<file path="src/rtl/var_bw_mul_acc.sv">
// Accumulator stage behind the variable bit-width multiplier.
// Optional saturation: define VAR_BW_ACC_SAT_EN (default wraps).
module var_bw_mul_acc #(
  parameter int CNT_W  = 8,
  parameter int LANE_W = 20
) (
  input  logic                  clk,
  input  logic                  rst_n,
  input  logic                  start,
  input  logic                  para_mode,
  input  logic [CNT_W-1:0]      len,
  input  logic [31:0]           p,
  input  logic                  p_valid,
  output logic                  p_ready,
  output logic [2*LANE_W-1:0]   res,
  output logic                  res_valid,
  input  logic                  res_ready,
  output logic                  res_ovf,
  output logic                  busy
);

  localparam int AW = 2 * LANE_W;

  typedef enum logic [1:0] {
    IDLE,
    ACCUM,
    DONE
  } state_t;

  state_t           state;
  logic             mode;
  logic [CNT_W-1:0] len_q;
  logic [CNT_W-1:0] count;
  logic [AW-1:0]    acc;
  logic             ovf;

  logic             xfer;
  logic [CNT_W-1:0] count_nx;
  logic             last;

  logic [AW:0]       full_sum;
  logic [LANE_W:0]   l0_sum;
  logic [LANE_W:0]   l1_sum;
  logic [AW-1:0]     full_new;
  logic [LANE_W-1:0] l0_new;
  logic [LANE_W-1:0] l1_new;
  logic              full_c;
  logic              l0_c;
  logic              l1_c;
  logic [AW-1:0]     acc_nx;
  logic              carry;

  assign xfer     = p_ready & p_valid;
  assign count_nx = count + CNT_W'(1);
  assign last     = (count_nx == len_q);

  // Carry-out of each candidate sum is kept as the extra top bit.
  assign full_sum = {1'b0, acc} + (AW+1)'(p);
  assign l0_sum   = {1'b0, acc[LANE_W-1:0]} + (LANE_W+1)'(p[15:0]);
  assign l1_sum   = {1'b0, acc[AW-1:LANE_W]} + (LANE_W+1)'(p[31:16]);

  assign full_c = full_sum[AW];
  assign l0_c   = l0_sum[LANE_W];
  assign l1_c   = l1_sum[LANE_W];

`ifdef VAR_BW_ACC_SAT_EN
  // A clamped sum stays all-ones: any further non-zero add carries again.
  assign full_new = full_c ? {AW{1'b1}} : full_sum[AW-1:0];
  assign l0_new   = l0_c ? {LANE_W{1'b1}} : l0_sum[LANE_W-1:0];
  assign l1_new   = l1_c ? {LANE_W{1'b1}} : l1_sum[LANE_W-1:0];
`else
  assign full_new = full_sum[AW-1:0];
  assign l0_new   = l0_sum[LANE_W-1:0];
  assign l1_new   = l1_sum[LANE_W-1:0];
`endif

  assign acc_nx = mode ? {l1_new, l0_new} : full_new;
  assign carry  = mode ? (l0_c | l1_c) : full_c;

  assign res     = acc;
  assign res_ovf = ovf;

  // Burst control, accumulation and registered handshake outputs.
  always_ff @(posedge clk or negedge rst_n) begin
    if (!rst_n) begin
      state     <= IDLE;
      mode      <= 1'b0;
      len_q     <= '0;
      count     <= '0;
      acc       <= '0;
      ovf       <= 1'b0;
      p_ready   <= 1'b0;
      res_valid <= 1'b0;
      busy      <= 1'b0;
    end else begin
      unique case (state)
        IDLE: begin
          if (start) begin
            mode  <= para_mode;
            len_q <= len;
            count <= '0;
            acc   <= '0;
            ovf   <= 1'b0;
            busy  <= 1'b1;
            if (len != '0) begin
              state   <= ACCUM;
              p_ready <= 1'b1;
            end else begin
              state     <= DONE;
              res_valid <= 1'b1;
            end
          end
        end
        ACCUM: begin
          if (xfer) begin
            acc   <= acc_nx;
            ovf   <= ovf | carry;
            count <= count_nx;
            if (last) begin
              state     <= DONE;
              p_ready   <= 1'b0;
              res_valid <= 1'b1;
            end
          end
        end
        DONE: begin
          if (res_ready) begin
            state     <= IDLE;
            res_valid <= 1'b0;
            busy      <= 1'b0;
          end
        end
        default: begin
          state     <= IDLE;
          p_ready   <= 1'b0;
          res_valid <= 1'b0;
          busy      <= 1'b0;
        end
      endcase
    end
  end

endmodule

</file>
<file path="config.mk">
export PLATFORM = asap7
export DESIGN_NAME = var_bw_mul_acc
export DESIGN_NICKNAME = d
export VERILOG_FILES = /design/src/rtl/var_bw_mul_acc.sv
export SDC_FILE = /design/constraint.sdc
export NUM_CORES = 1
export LEC_CHECK = 0
export BUFFER_PORTS_ARGS = -buffer_cell BUFx3_ASAP7_75t_R
export CAP_MARGIN = 30
export CORE_ASPECT_RATIO = 1.4
export CORE_UTILIZATION = 30
export CORNER = WC
export CTS_CLUSTER_DIAMETER = 30
export DETAILED_ROUTE_END_ITERATION = 10
export SLEW_MARGIN = 20
export SYNTH_ARGS = -nofsm -noshare
export SYNTH_HDL_FRONTEND = slang
export SYNTH_SLANG_ARGS = --single-unit
export TNS_END_PERCENT = 20
</file>
<file path="constraint.sdc">
# times in ps, capacitances in fF
create_clock -name clk -period 1220 [get_ports clk]
set_clock_uncertainty 5 [all_clocks]
set_input_delay 183 -clock clk [delete_from_list [all_inputs] [get_ports clk]]
set_output_delay 183 -clock clk [all_outputs]
set_load 1 [all_outputs]
</file>
<file path="asap7_excerpts/config.mk">
# From asap7/config.mk (excerpt)
# The design's config.mk overrides what is set with ?=.
export DONT_USE_CELLS          = *x1p*_ASAP7* *xp*_ASAP7*
export DONT_USE_CELLS          += SDF* ICG*
export PLACE_DENSITY ?= 0.60
export MIN_ROUTING_LAYER       ?= M2
export MIN_CLK_ROUTING_LAYER   ?= M4
export MAX_ROUTING_LAYER       ?= M7
</file>
<file path="asap7_excerpts/tech.lef">
# From asap7/lef/asap7_tech_1x_201209.lef (excerpt)
LAYER M1
  TYPE ROUTING ;
  DIRECTION VERTICAL ;
  PITCH 0.036 ;
  WIDTH 0.018 ;
END M1
LAYER M2
  TYPE ROUTING ;
  DIRECTION HORIZONTAL ;
  WIDTH 0.018 ;
  PITCH 0.045 0.036 ;
END M2
LAYER M3
  TYPE ROUTING ;
  DIRECTION VERTICAL ;
  PITCH 0.036 ;
  WIDTH 0.018 ;
END M3
LAYER M4
  TYPE ROUTING ;
  DIRECTION HORIZONTAL ;
  PITCH 0.048 ;
  WIDTH 0.024 ;
END M4
LAYER M5
  TYPE ROUTING ;
  DIRECTION VERTICAL ;
  PITCH 0.048 ;
  WIDTH 0.024 ;
END M5
LAYER M6
  TYPE ROUTING ;
  DIRECTION HORIZONTAL ;
  PITCH 0.064 ;
  WIDTH 0.032 ;
END M6
LAYER M7
  TYPE ROUTING ;
  DIRECTION VERTICAL ;
  PITCH 0.064 ;
  WIDTH 0.032 ;
  TYPE ROUTING ;
  DIRECTION VERTICAL ;
END M7
# From asap7/lef/asap7sc7p5t_28_R_1x_220121a.lef (excerpt)
SITE asap7sc7p5t
  CLASS CORE ;
  SIZE 0.054 BY 0.270 ;
END asap7sc7p5t
</file>
<file path="asap7_excerpts/setRC.tcl">
# From asap7/setRC.tcl (excerpt)
# Resistance in kohm and capacitance in fF, per um of wire. Final timing uses extracted values instead.
set_layer_rc -layer M2 -resistance 4.62311E-02 -capacitance 1.84542E-01
set_layer_rc -layer M3 -resistance 3.63251E-02 -capacitance 1.53955E-01
set_layer_rc -layer M4 -resistance 2.03083E-02 -capacitance 1.89434E-01
set_layer_rc -layer M5 -resistance 1.93005E-02 -capacitance 1.71593E-01
set_layer_rc -layer M6 -resistance 1.18619E-02 -capacitance 1.76146E-01
set_layer_rc -layer M7 -resistance 1.25311E-02 -capacitance 1.47030E-01
set_wire_rc -signal -resistance 3.23151E-02 -capacitance 1.73323E-01
set_wire_rc -clock -resistance 5.13971E-02 -capacitance 1.44549E-01
</file>
<file path="asap7_excerpts/cells.lib">
/* Excerpt of the cell library that the flow read, with its values unchanged. Cells: for some kinds
   of gate, the type with the most instances after synthesis. Some cells of the worst setup path
   after layout are included. Delay tables are given for some arcs of that path, cut to the rows and
   columns near its slews and loads. Where several tables fit an arc's edges, the slowest sets its
   delay; tables that set no delay on this path are left out. The other tables are samples, cut to
   their first index points. All files have the units and conditions of the first. Other cells,
   attributes and tables are omitted. */
/* asap7/lib/NLDM/asap7sc7p5t_AO_RVT_SS_nldm_211120.lib.gz */
library (asap7sc7p5t_AO_RVT_SS_nldm_211120) {
  delay_model : table_lookup;
  capacitive_load_unit (1,ff);
  leakage_power_unit : "1pW";
  time_unit : "1ps";
  voltage_unit : "1V";
  nom_temperature : 100;
  nom_voltage : 0.63;
  operating_conditions (PVT_0P63V_100C) {
    process : 1;
    temperature : 100;
    voltage : 0.63;
  }
  lu_table_template (delay_template_7x7_x1) {
    variable_1 : input_net_transition;
    variable_2 : total_output_net_capacitance;
  }
  power_lut_template (power_template_7x7_x1) {
    variable_1 : input_transition_time;
    variable_2 : total_output_net_capacitance;
  }
  cell (AO21x1_ASAP7_75t_R) {
    area : 0.08748;
    leakage_power () {
      value : 1595.57;
    }
    pin (Y) {
      direction : output;
      function : "(A1 * A2) + (B)";
      internal_power () {
        related_pin : "B";
        when : "(!A1 * !A2)";
        rise_power (power_template_7x7_x1) {
          index_1 ("5, 10");
          index_2 ("0.72, 1.44");
          values ( \
            "0.0825674, 0.085276", \
            "0.0801757, 0.0829891" \
          );
        }
      }
    }
    pin (A1) {
      direction : input;
      capacitance : 0.514506;
      rise_capacitance : 0.514506;
      fall_capacitance : 0.50706;
    }
    pin (A2) {
      direction : input;
      capacitance : 0.528252;
      rise_capacitance : 0.528014;
      fall_capacitance : 0.528252;
    }
    pin (B) {
      direction : input;
      capacitance : 0.529141;
      rise_capacitance : 0.525341;
      fall_capacitance : 0.529141;
    }
  }
  cell (AO221x1_ASAP7_75t_R) {
    area : 0.1458;
    pin (Y) {
      direction : output;
      function : "(A1 * A2) + (B1 * B2) + (C)";
      timing () {
        related_pin : "C";
        timing_sense : positive_unate;
        timing_type : combinational;
        when : "(A1 * !A2 * !B1 * !B2)";
        cell_rise (delay_template_7x7_x1) {
          index_1 ("10, 20, 40");
          index_2 ("0.72, 1.44, 2.88");
          values ( \
            "27.0407, 32.1572, 41.822", \
            "30.7377, 35.8764, 45.4425", \
            "37.6827, 42.827, 52.3969" \
          );
        }
      }
    }
    pin (A1) {
      direction : input;
      capacitance : 0.437155;
      rise_capacitance : 0.434319;
      fall_capacitance : 0.437155;
    }
    pin (A2) {
      direction : input;
      capacitance : 0.404668;
      rise_capacitance : 0.403759;
      fall_capacitance : 0.404668;
    }
    pin (B1) {
      direction : input;
      capacitance : 0.483656;
      rise_capacitance : 0.483545;
      fall_capacitance : 0.483656;
    }
    pin (B2) {
      direction : input;
      capacitance : 0.451061;
      rise_capacitance : 0.451061;
      fall_capacitance : 0.44697;
    }
    pin (C) {
      direction : input;
      capacitance : 0.447895;
      rise_capacitance : 0.443705;
      fall_capacitance : 0.447895;
    }
  }
}
/* asap7/lib/NLDM/asap7sc7p5t_INVBUF_RVT_SS_nldm_220122.lib.gz */
library (asap7sc7p5t_INVBUF_RVT_SS_nldm_211120) {
  lu_table_template (delay_template_7x7_x1) {
    variable_1 : input_net_transition;
    variable_2 : total_output_net_capacitance;
  }
  cell (INVx1_ASAP7_75t_R) {
    area : 0.04374;
    leakage_power () {
      value : 707.158;
    }
    pin (Y) {
      direction : output;
      function : "!A";
      timing () {
        related_pin : "A";
        timing_sense : negative_unate;
        timing_type : combinational;
        cell_fall (delay_template_7x7_x1) {
          index_1 ("40, 80, 160, 320");
          index_2 ("0.72, 1.44, 2.88, 5.76, 11.52");
          values ( \
            "17.9629, 23.5335, 31.9242, 45.8725, 73.6283", \
            "24.2246, 32.2549, 44.0278, 61.344, 89.3587", \
            "32.7812, 43.8698, 60.0924, 84.6722, 119.795", \
            "43.8774, 59.4999, 82.2933, 116.631, 166.354" \
          );
        }
      }
    }
    pin (A) {
      direction : input;
      capacitance : 0.578766;
      rise_capacitance : 0.578766;
      fall_capacitance : 0.578112;
    }
  }
}
/* asap7/lib/NLDM/asap7sc7p5t_OA_RVT_SS_nldm_211120.lib.gz */
library (asap7sc7p5t_OA_RVT_SS_nldm_211120) {
  lu_table_template (delay_template_7x7_x1) {
    variable_1 : input_net_transition;
    variable_2 : total_output_net_capacitance;
  }
  cell (OA211x2_ASAP7_75t_R) {
    area : 0.11664;
    pin (Y) {
      direction : output;
      function : "(A1 * B * C) + (A2 * B * C)";
      timing () {
        related_pin : "C";
        timing_sense : positive_unate;
        timing_type : combinational;
        when : "(A1 * A2 * B)";
        cell_fall (delay_template_7x7_x1) {
          index_1 ("10, 20");
          index_2 ("1.44, 2.88, 5.76");
          values ( \
            "56.8892, 63.1709, 73.0247", \
            "60.2558, 66.5479, 76.3532" \
          );
        }
      }
    }
    pin (A1) {
      direction : input;
      capacitance : 0.452518;
      rise_capacitance : 0.450054;
      fall_capacitance : 0.452518;
    }
    pin (A2) {
      direction : input;
      capacitance : 0.481403;
      rise_capacitance : 0.481403;
      fall_capacitance : 0.480953;
    }
    pin (B) {
      direction : input;
      capacitance : 0.364942;
      rise_capacitance : 0.364942;
      fall_capacitance : 0.359935;
    }
    pin (C) {
      direction : input;
      capacitance : 0.375156;
      rise_capacitance : 0.375156;
      fall_capacitance : 0.368269;
    }
  }
}
/* asap7/lib/NLDM/asap7sc7p5t_SIMPLE_RVT_SS_nldm_211120.lib.gz */
library (asap7sc7p5t_SIMPLE_RVT_SS_nldm_211120) {
  lu_table_template (delay_template_7x7_x1) {
    variable_1 : input_net_transition;
    variable_2 : total_output_net_capacitance;
  }
  power_lut_template (power_template_7x7_x1) {
    variable_1 : input_transition_time;
    variable_2 : total_output_net_capacitance;
  }
  cell (FAx1_ASAP7_75t_R) {
    area : 0.20412;
    pin (CON) {
      direction : output;
      function : "(!A * !B) + (!A * !CI) + (!B * !CI)";
      timing () {
        related_pin : "CI";
        timing_sense : negative_unate;
        timing_type : combinational;
        when : "(!A * B)";
        cell_rise (delay_template_7x7_x1) {
          index_1 ("10, 20, 40, 80");
          index_2 ("0.72, 1.44, 2.88");
          values ( \
            "29.31, 38.8267, 57.3897", \
            "32.0129, 41.5366, 60.1928", \
            "38.159, 47.5405, 66.3862", \
            "48.9991, 60.1423, 78.7871" \
          );
        }
      }
    }
    pin (SN) {
      direction : output;
      function : "(A * B * !CI) + (A * !B * CI) + (!A * B * CI) + (!A * !B * !CI)";
    }
    pin (A) {
      direction : input;
      capacitance : 1.68142;
      rise_capacitance : 1.68142;
      fall_capacitance : 1.67812;
    }
    pin (B) {
      direction : input;
      capacitance : 1.83977;
      rise_capacitance : 1.83875;
      fall_capacitance : 1.83977;
    }
    pin (CI) {
      direction : input;
      capacitance : 1.3961;
      rise_capacitance : 1.3915;
      fall_capacitance : 1.3961;
    }
  }
  cell (NAND2x1_ASAP7_75t_R) {
    area : 0.08748;
    leakage_power () {
      value : 1019.9;
    }
    pin (Y) {
      direction : output;
      function : "(!A) + (!B)";
    }
    pin (A) {
      direction : input;
      capacitance : 0.924899;
      rise_capacitance : 0.924899;
      fall_capacitance : 0.89242;
    }
    pin (B) {
      direction : input;
      capacitance : 0.924444;
      rise_capacitance : 0.924352;
      fall_capacitance : 0.924444;
    }
  }
  cell (XNOR2x2_ASAP7_75t_R) {
    area : 0.16038;
    leakage_power () {
      value : 3279.96;
    }
    pin (Y) {
      direction : output;
      function : "(A * B) + (!A * !B)";
      internal_power () {
        related_pin : "B";
        when : "!A";
        rise_power (power_template_7x7_x1) {
          index_1 ("5, 10");
          index_2 ("1.44, 2.88");
          values ( \
            "0.379542, 0.384957", \
            "0.376069, 0.38137" \
          );
        }
      }
    }
    pin (A) {
      direction : input;
      capacitance : 0.902191;
      rise_capacitance : 0.901377;
      fall_capacitance : 0.902191;
    }
    pin (B) {
      direction : input;
      capacitance : 0.858791;
      rise_capacitance : 0.858791;
      fall_capacitance : 0.773648;
    }
  }
}
</file>
Word-level counts from Yosys, hierarchy flattened
Index checks and enable logic that the tools add are counted.
W data, S select, Z words.
{ "word_totals": {"ff_bits": 63, "inputBits": 46, "output_inout_bits": 44, "wordCells": 66} }
{ "op_classes": {"add_sub_neg": 4, "n_eq_ne": 9, "n_mux": 30, "n_bitwise": 5, "n_reduce_logical": 9} }
{ "op_table": {"columns": ["op", "n"], "rows": [
  ["$mux W40", 3],
  ["$pmux W40 S2", 1],
  ["$add A20 B16 Y21", 2],
  ["$add A40 B32 Y41", 1],
  ["$mux W8", 2],
  ["$pmux W8 S2", 1],
  ["$mux W1", 13],
  ["$ne A2 B2 Y1 const B", 6],
  ["$mux W2", 5],
  ["$reduce_and A5 Y1", 2],
  ["$pmux W1 S3", 3],
  ["$add A8 B1 Y8 const B", 1],
  ["$eq A8 B8 Y1", 1],
  ["$reduce_bool A8 Y1", 1],
  ["$pmux W2 S3", 1],
  ["$reduce_and A3 Y1", 2],
  ["$reduce_and A4 Y1", 1],
  ["$eq A2 B1 Y1 const B", 1],
  ["$eq A2 B2 Y1 const B", 1],
  ["$logic_not A2 Y1", 1],
  ["$not A1 Y1", 2],
  ["$or A1 B1 Y1", 2],
  ["$pmux W1 S2", 1],
  ["$reduce_and A2 Y1", 1],
  ["other kinds (2)", 2]
]} }

Depth between registers and ports, before layout
{ "depth": {"depth_word": 6, "mapped_depth": 16, "mapped_depth_nobuf": 15} }

Least setup slack after synthesis
OpenSTA, ideal clock, no wires.
{ "synth_timing": {"kind": "in2reg", "startpoint": "in p[16]", "endpoint": "reg acc[36], in the netlist res[36]", "setup_ps": 33.0, "arrival_time_ps": 779.1, "slack_ps": 402.9, "stages": 16, "n_path_buf": 2, "path_cell_list": "BUFx2 > AND2x2 > FAx1 > INVx1 > FAx1 > INVx1 > MAJx2 > OA211x2 > OA211x2 > AOI221x1 > OA21x2 > OR4x1 > AO22x2 > AO21x1 > AO32x1 > BUFx3"} }
{ "synth_via": {"elab_chain_cells": 4, "word_cells_on_any_way": 5, "classes_between": "add/sub (2); mux (3)"} }
{ "synth_rtl": {"columns": ["item", "line", "rtl"], "rows": [
  ["start, declared", "12", "input logic [31:0] p,"],
  ["$add A40 B32 Y41 or $add A20 B16 Y21 (tied branches)", "58, 60", null],
  ["$mux W40 *", "77", "assign acc_nx = mode ? {l1_new, l0_new} : full_new;"],
  ["$mux W40 *", "115", "if (xfer) begin"],
  ["$pmux W40 S2 *", "96", "unique case (state)"],
  ["end signal, assigned", "116", "acc <= acc_nx;"],
  ["end, declared", "34", "logic [AW-1:0] acc;"]
]} }
Mark *: on every way between the ends. The rest lies on a longest branch, timed or not. The select of a mux whose other input is x is not followed.
A chain may end at the register's enable or synchronous reset.

Final worst setup path
{ "layout_timing": {"startpoint": "reg acc[20], in the netlist res[20]", "endpoint": "reg acc[35], in the netlist res[35]"} }
{ "layout_via": {"elab_chain_cells": 4, "word_cells_on_any_way": 5, "classes_between": "add/sub (2); mux (3)"} }
{ "layout_rtl": {"columns": ["item", "line"], "rows": [
  ["$add A40 B32 Y41 or $add A20 B16 Y21 (tied branches)", "58, 60"],
  ["$mux W40 *", "77"],
  ["$mux W40 *", "115"],
  ["$pmux W40 S2 *", "96"]
]} }
Marked as above.

Use of the excerpt's cells after synthesis
{ "synth_cells_by_type": {"columns": ["cell_type", "n", "total_area_um2"], "rows": [
  ["INVx1", 79, 3.455],
  ["AO21x1", 78, 6.823],
  ["XNOR2x2", 67, 10.745],
  ["NAND2x1", 64, 5.599],
  ["OA211x2", 27, 3.149],
  ["AO221x1", 9, 1.312],
  ["FAx1", 3, 0.612],
  ["types not in the excerpt (45)", 524, 74.198],
  ["total", 851, 105.895]
]} }

Slew, load and delay along the final worst setup path
Extracted parasitics: loads include the wires, and delays are computed at the effective capacitance, not at the whole load.
{ "layout_launch": {"kind": "reg2reg", "launch_clk_at_ps": 77.8} }
{ "layout_arcs": {"columns": ["cell_type", "pins", "edges", "input_wire_delay_ps", "input_slew_ps", "load_cap_fF", "cell_delay_ps"], "rows": [
  ["DFFASRHQNx1", "CLK to QN", "rise to rise", 0.0, 21.1, 1.62, 91.1],
  ["INVx1", "A to Y", "rise to fall", 0.1, 44.2, 5.10, 44.0],
  ["AND2x2", "A to Y", "fall to fall", 0.3, 60.1, 1.52, 48.6],
  ["FAx1", "CI to CON", "fall to rise", 0.1, 17.1, 0.73, 31.3],
  ["INVx1", "A to Y", "rise to fall", 0.0, 60.6, 2.44, 35.0],
  ["FAx1", "CI to CON", "fall to rise", 0.2, 39.1, 1.57, 48.9],
  ["INVx1", "A to Y", "rise to fall", 0.1, 82.0, 0.94, 26.9],
  ["MAJx2", "C to Y", "fall to fall", 0.1, 28.4, 1.46, 47.9],
  ["OA211x2", "C to Y", "fall to fall", 0.1, 19.1, 1.28, 59.2],
  ["OA211x2", "A2 to Y", "fall to fall", 0.1, 23.1, 2.37, 57.1],
  ["AOI221x1", "B2 to Y", "fall to rise", 0.5, 29.4, 3.24, 49.6],
  ["OA211x2", "A1 to Y", "rise to rise", 0.7, 84.2, 2.11, 63.2],
  ["XNOR2x1", "B to Y", "rise to rise", 0.1, 28.6, 0.53, 32.9],
  ["OR2x2", "B to Y", "rise to rise", 0.0, 24.4, 1.66, 33.2],
  ["OA211x2", "B to Y", "rise to rise", 0.1, 23.0, 0.50, 39.4],
  ["AO221x1", "C to Y", "rise to rise", 0.0, 21.9, 0.58, 30.4]
]} }
{ "layout_path_end": {"arrival_time_ps": 819.2, "required_time_ps": 1263.6, "slack_ps": 444.5} }

==> impl_metrics.toml <==
[setup_path]
setup.worst_path.start_class = "flop"
r2r_slack_ps = 444
worstPathMaxFanout = 7
cp.arrival_ps = 819
reg2reg_from = "res[20]"
cp_slowest_cell = "DFFASRHQNx1"
cp-end-kind = "flop"
max_stage_delay_ps = 91
cp_data_required_time_ps = 1264
regToRegEndpoint = "res[35]"
ff2ff_path_depth = 15
crit_type = "flop to flop"
cp_cell_sequence = "INVx1 -> AND2x2 -> FAx1 -> INVx1 -> FAx1 -> INVx1 -> MAJx2 -> OA211x2 -> OA211x2 -> AOI221x1 -> OA211x2 -> XNOR2x1 -> OR2x2 -> OA211x2 -> AO221x1"
crit_top_cell = "OA211x2"

[min_path]
min_from = "res[1]"
hold_depth = 1
hold_end = "res[1]"
hp-class = "flop to flop"

[clocking]
path_clk_slew_ps = 22
cts_root_buffer = "BUFx8"
cts_tree = "built"
cts_made_buffers = 9
cts.sinks = 63
insertion_delay_ps = 78
postCtsSetupBuffers = 0
clock_path_buffers = 2
cts_repair_resize_count = 0
h-tree-depth = 3
cts_hold_buf = 0

[die]
core_area_sq_um = 350
die_h_um = 24.2
io_pins = 90
die_area_sq_um = 433
start_util_pct = 30.2
rows = 82
die_w_um = 17.9

[drt]
drt_iter0_drc = 108
post-route-drc-count = 0
finalWirelength_um = 2680
detail_route.wl_per_cell_um = 2.33
postRouteAntennaNets = 0
drtPass1Iterations = 3
via_count = 8303
viasPerCell = 7.22

[sta]
worst_pin_slew_ps = 221
setup_tns_ps = 0
relSlewSlack_pct = 31.0
hold_viol = 0
holdWs_ps = 88.4
finalCritPeriodShare_pct = 63.6
setup_viol = 0
rsz0062_at_grt = "no"
fin_crit_ps = 776
fmax_mhz = 1290
slew_viol_final = 0

[logic_synthesis]
ys_top_cells_by_area = "DFFASRHQNx1, XNOR2x2, AO21x1"
netlist_area_sq_um = 106
yosys-top-cells-count = "INVx1, AO21x1, XNOR2x2, NAND2x1, DFFASRHQNx1"
netlist_instances = 851
synth_flop_cell = "DFFASRHQNx1"
post-synth-top-area-cell = "DFFASRHQNx1"
synth_top_area_share_pct = 22.6
synth_seq_cells = 63
yosysMostFrequentCell = "INVx1"
syn_area_per_cell_sq_um = 0.124
ys_async_sr_fraction_pct = 100
ys_seq_area_share_pct = 22.6
yosysUniqueCellTypes = 52
yosys_warnings = 1

[place]
gp_congestion = 0.571
port_buffers = 89
dp_cells = 1130
dp_hpwl_um = 2040

[global_route]
grt_max_degree = 43
first_global_vias = 7706
track_usage_pct = 7.43
grt_pass1_wl_um = 4060
grt_overflow = 0

[power]
clkPwrFrac_pct = 9.7
internal_power_uw = 254
cellPowerDensity_nw_per_um2 = 3760
pwr-share-comb_pct = 69.0
p_switching_uw = 199
seqPwrFrac_pct = 21.4
swShare_pct = 43.8
power_leakage_uw = 1.31
vdd_drop_max_v = 0.000901

[cells_and_area]
final_nets = 1030
regArea_sq_um = 23.9
n_antenna_cell = 0
areaGrowthSynthToFinish_pct = 14.0
final_cells = 1150
final_layout_size_suffix_gt1_share_pct = 41.0
num-fill-cells = 1762
multi_input_area_sq_um = 73.5

[outcome]
outcome = "finished clean"

[run]
cap_violations = 0
[critical path, delay by kind of cell (launching register included)]
family / cells / cell delay (ps)
AO/OA/AOI/OAI: 6 / 299
XOR/XNOR: 1 / 33
adder cells (fa/ha/maj): 3 / 128
buffers and inverters: 3 / 106
flip-flops: 1 / 91
AND/OR/NAND/NOR: 2 / 82
[power by group through the flow]
stage | clock, uW | sequential (uW) | combinational (uW)
3_3_place_gp | 0 | 97.7 | 311
5_1_grt | 46.7 | 98.9 | 328
4_1_cts | 45.1 | 97.1 | 313
3_5_place_dp | 0 | 97.8 | 312
2_1_floorplan | 0 | 86.9 | 270
6_report | 43.9 | 97.0 | 313
[routing by layer]
metal	share of wire, %	up-vias	wire, um	global-route usage (%)
M7	0	-	0	0
M6	0	0	0	0
M5	2.7	0	72	1.89
M4	5.6	74	150	1.77
M3	55	341	1480	17.2
M2	36	4735	969	14.8
M1	-	3153	-	-
[worst max path at each step]
| stage | startpoint | to | slack, ps | cells after the start |
|---|---|---|---|---|
| after floorplan | p[16] | res[36] | 403 | 16 |
| after global placement | p[16] | res[35] | 371 | 15 |
| after detailed placement | p[16] | res[35] | 371 | 15 |
| after CTS | res[20] | res[35] | 446 | 15 |
| after global routing | res[20] | res[35] | 419 | 15 |
| final | res[20] | res[35] | 444 | 15 |
[state kept, by name, indices dropped and copies added, names as in the netlist]
name and flops:
res_valid 1, len_q 8, count 8, mode 1, res 40, p_ready 1
res_ovf 1, state 2, busy 1
[stage by stage]
stage | util [%] | area (sq um) | total power, uW | worst slack, ps
6_report | 34.5 | 121 | 454 | 444
5_1_grt | 34.5 | 121 | 474 | 419
4_1_cts | 34.3 | 120 | 455 | 446
3_5_place_dp | 33.7 | 118 | 409 | 371
3_3_place_gp | 33.7 | 118 | 408 | 371
2_1_floorplan | - | 109 | 357 | 403
[final cells by class]
type / count / area share [%]
timing repair buffer: 99 / 7.28
tie: 63 / 2.28
inverter: 98 / 4.01
multi-input combinational: 647 / 60.9
tap: 164 / 3.96
clock buffer: 13 / 1.63
clock inverter: 3 / 0.181
sequential: 63 / 19.8
[cells in the final DEF (no fill, tap or decap), types with 8 or more instances in the layout]
cell type    netlist  routed
AO22x1            22      22
AND3x1            33      33
XNOR2x2           67      67
OA211x2           27      27
AND4x1            10      10
INVx1             79      79
BUFx8              0      10
BUFx3              8      89
AO32x1            12      12
TIEHIx1            1      63
OR3x1             27      27
NAND2x1           64      64
AO21x1            78      78
OA21x2            37      37
MAJx2             20      20
BUFx2             28       8
INVx2             15      15
XOR2x2            17      17
AOI21x1           15      15
NOR2x1            29      29
DFFASRHQNx1       63      63
OR2x2             17      17
OAI21x1           34      34
AO221x1            9       9
AND2x2            61      61
OR4x1             15      15
[cell families (layout without fill, tap and decap cells)]
| family | count (synthesis) | count (layout) | synth area share [%] |
|---|---|---|---|
| DFF | 63 | 63 | 22.6 |
| AOI/OAI and AO/OA | 269 | 269 | 29.9 |
| xor gates and xnor gates | 87 | 87 | 13.2 |
| other | 1 | 63 | 0.0413 |
| adders and majority gates | 23 | 23 | 3.06 |
| buffers and inverters | 140 | 213 | 8.01 |
| and+or+nand+nor | 268 | 268 | 23.2 |
Power figures use the tool's default switching activity.
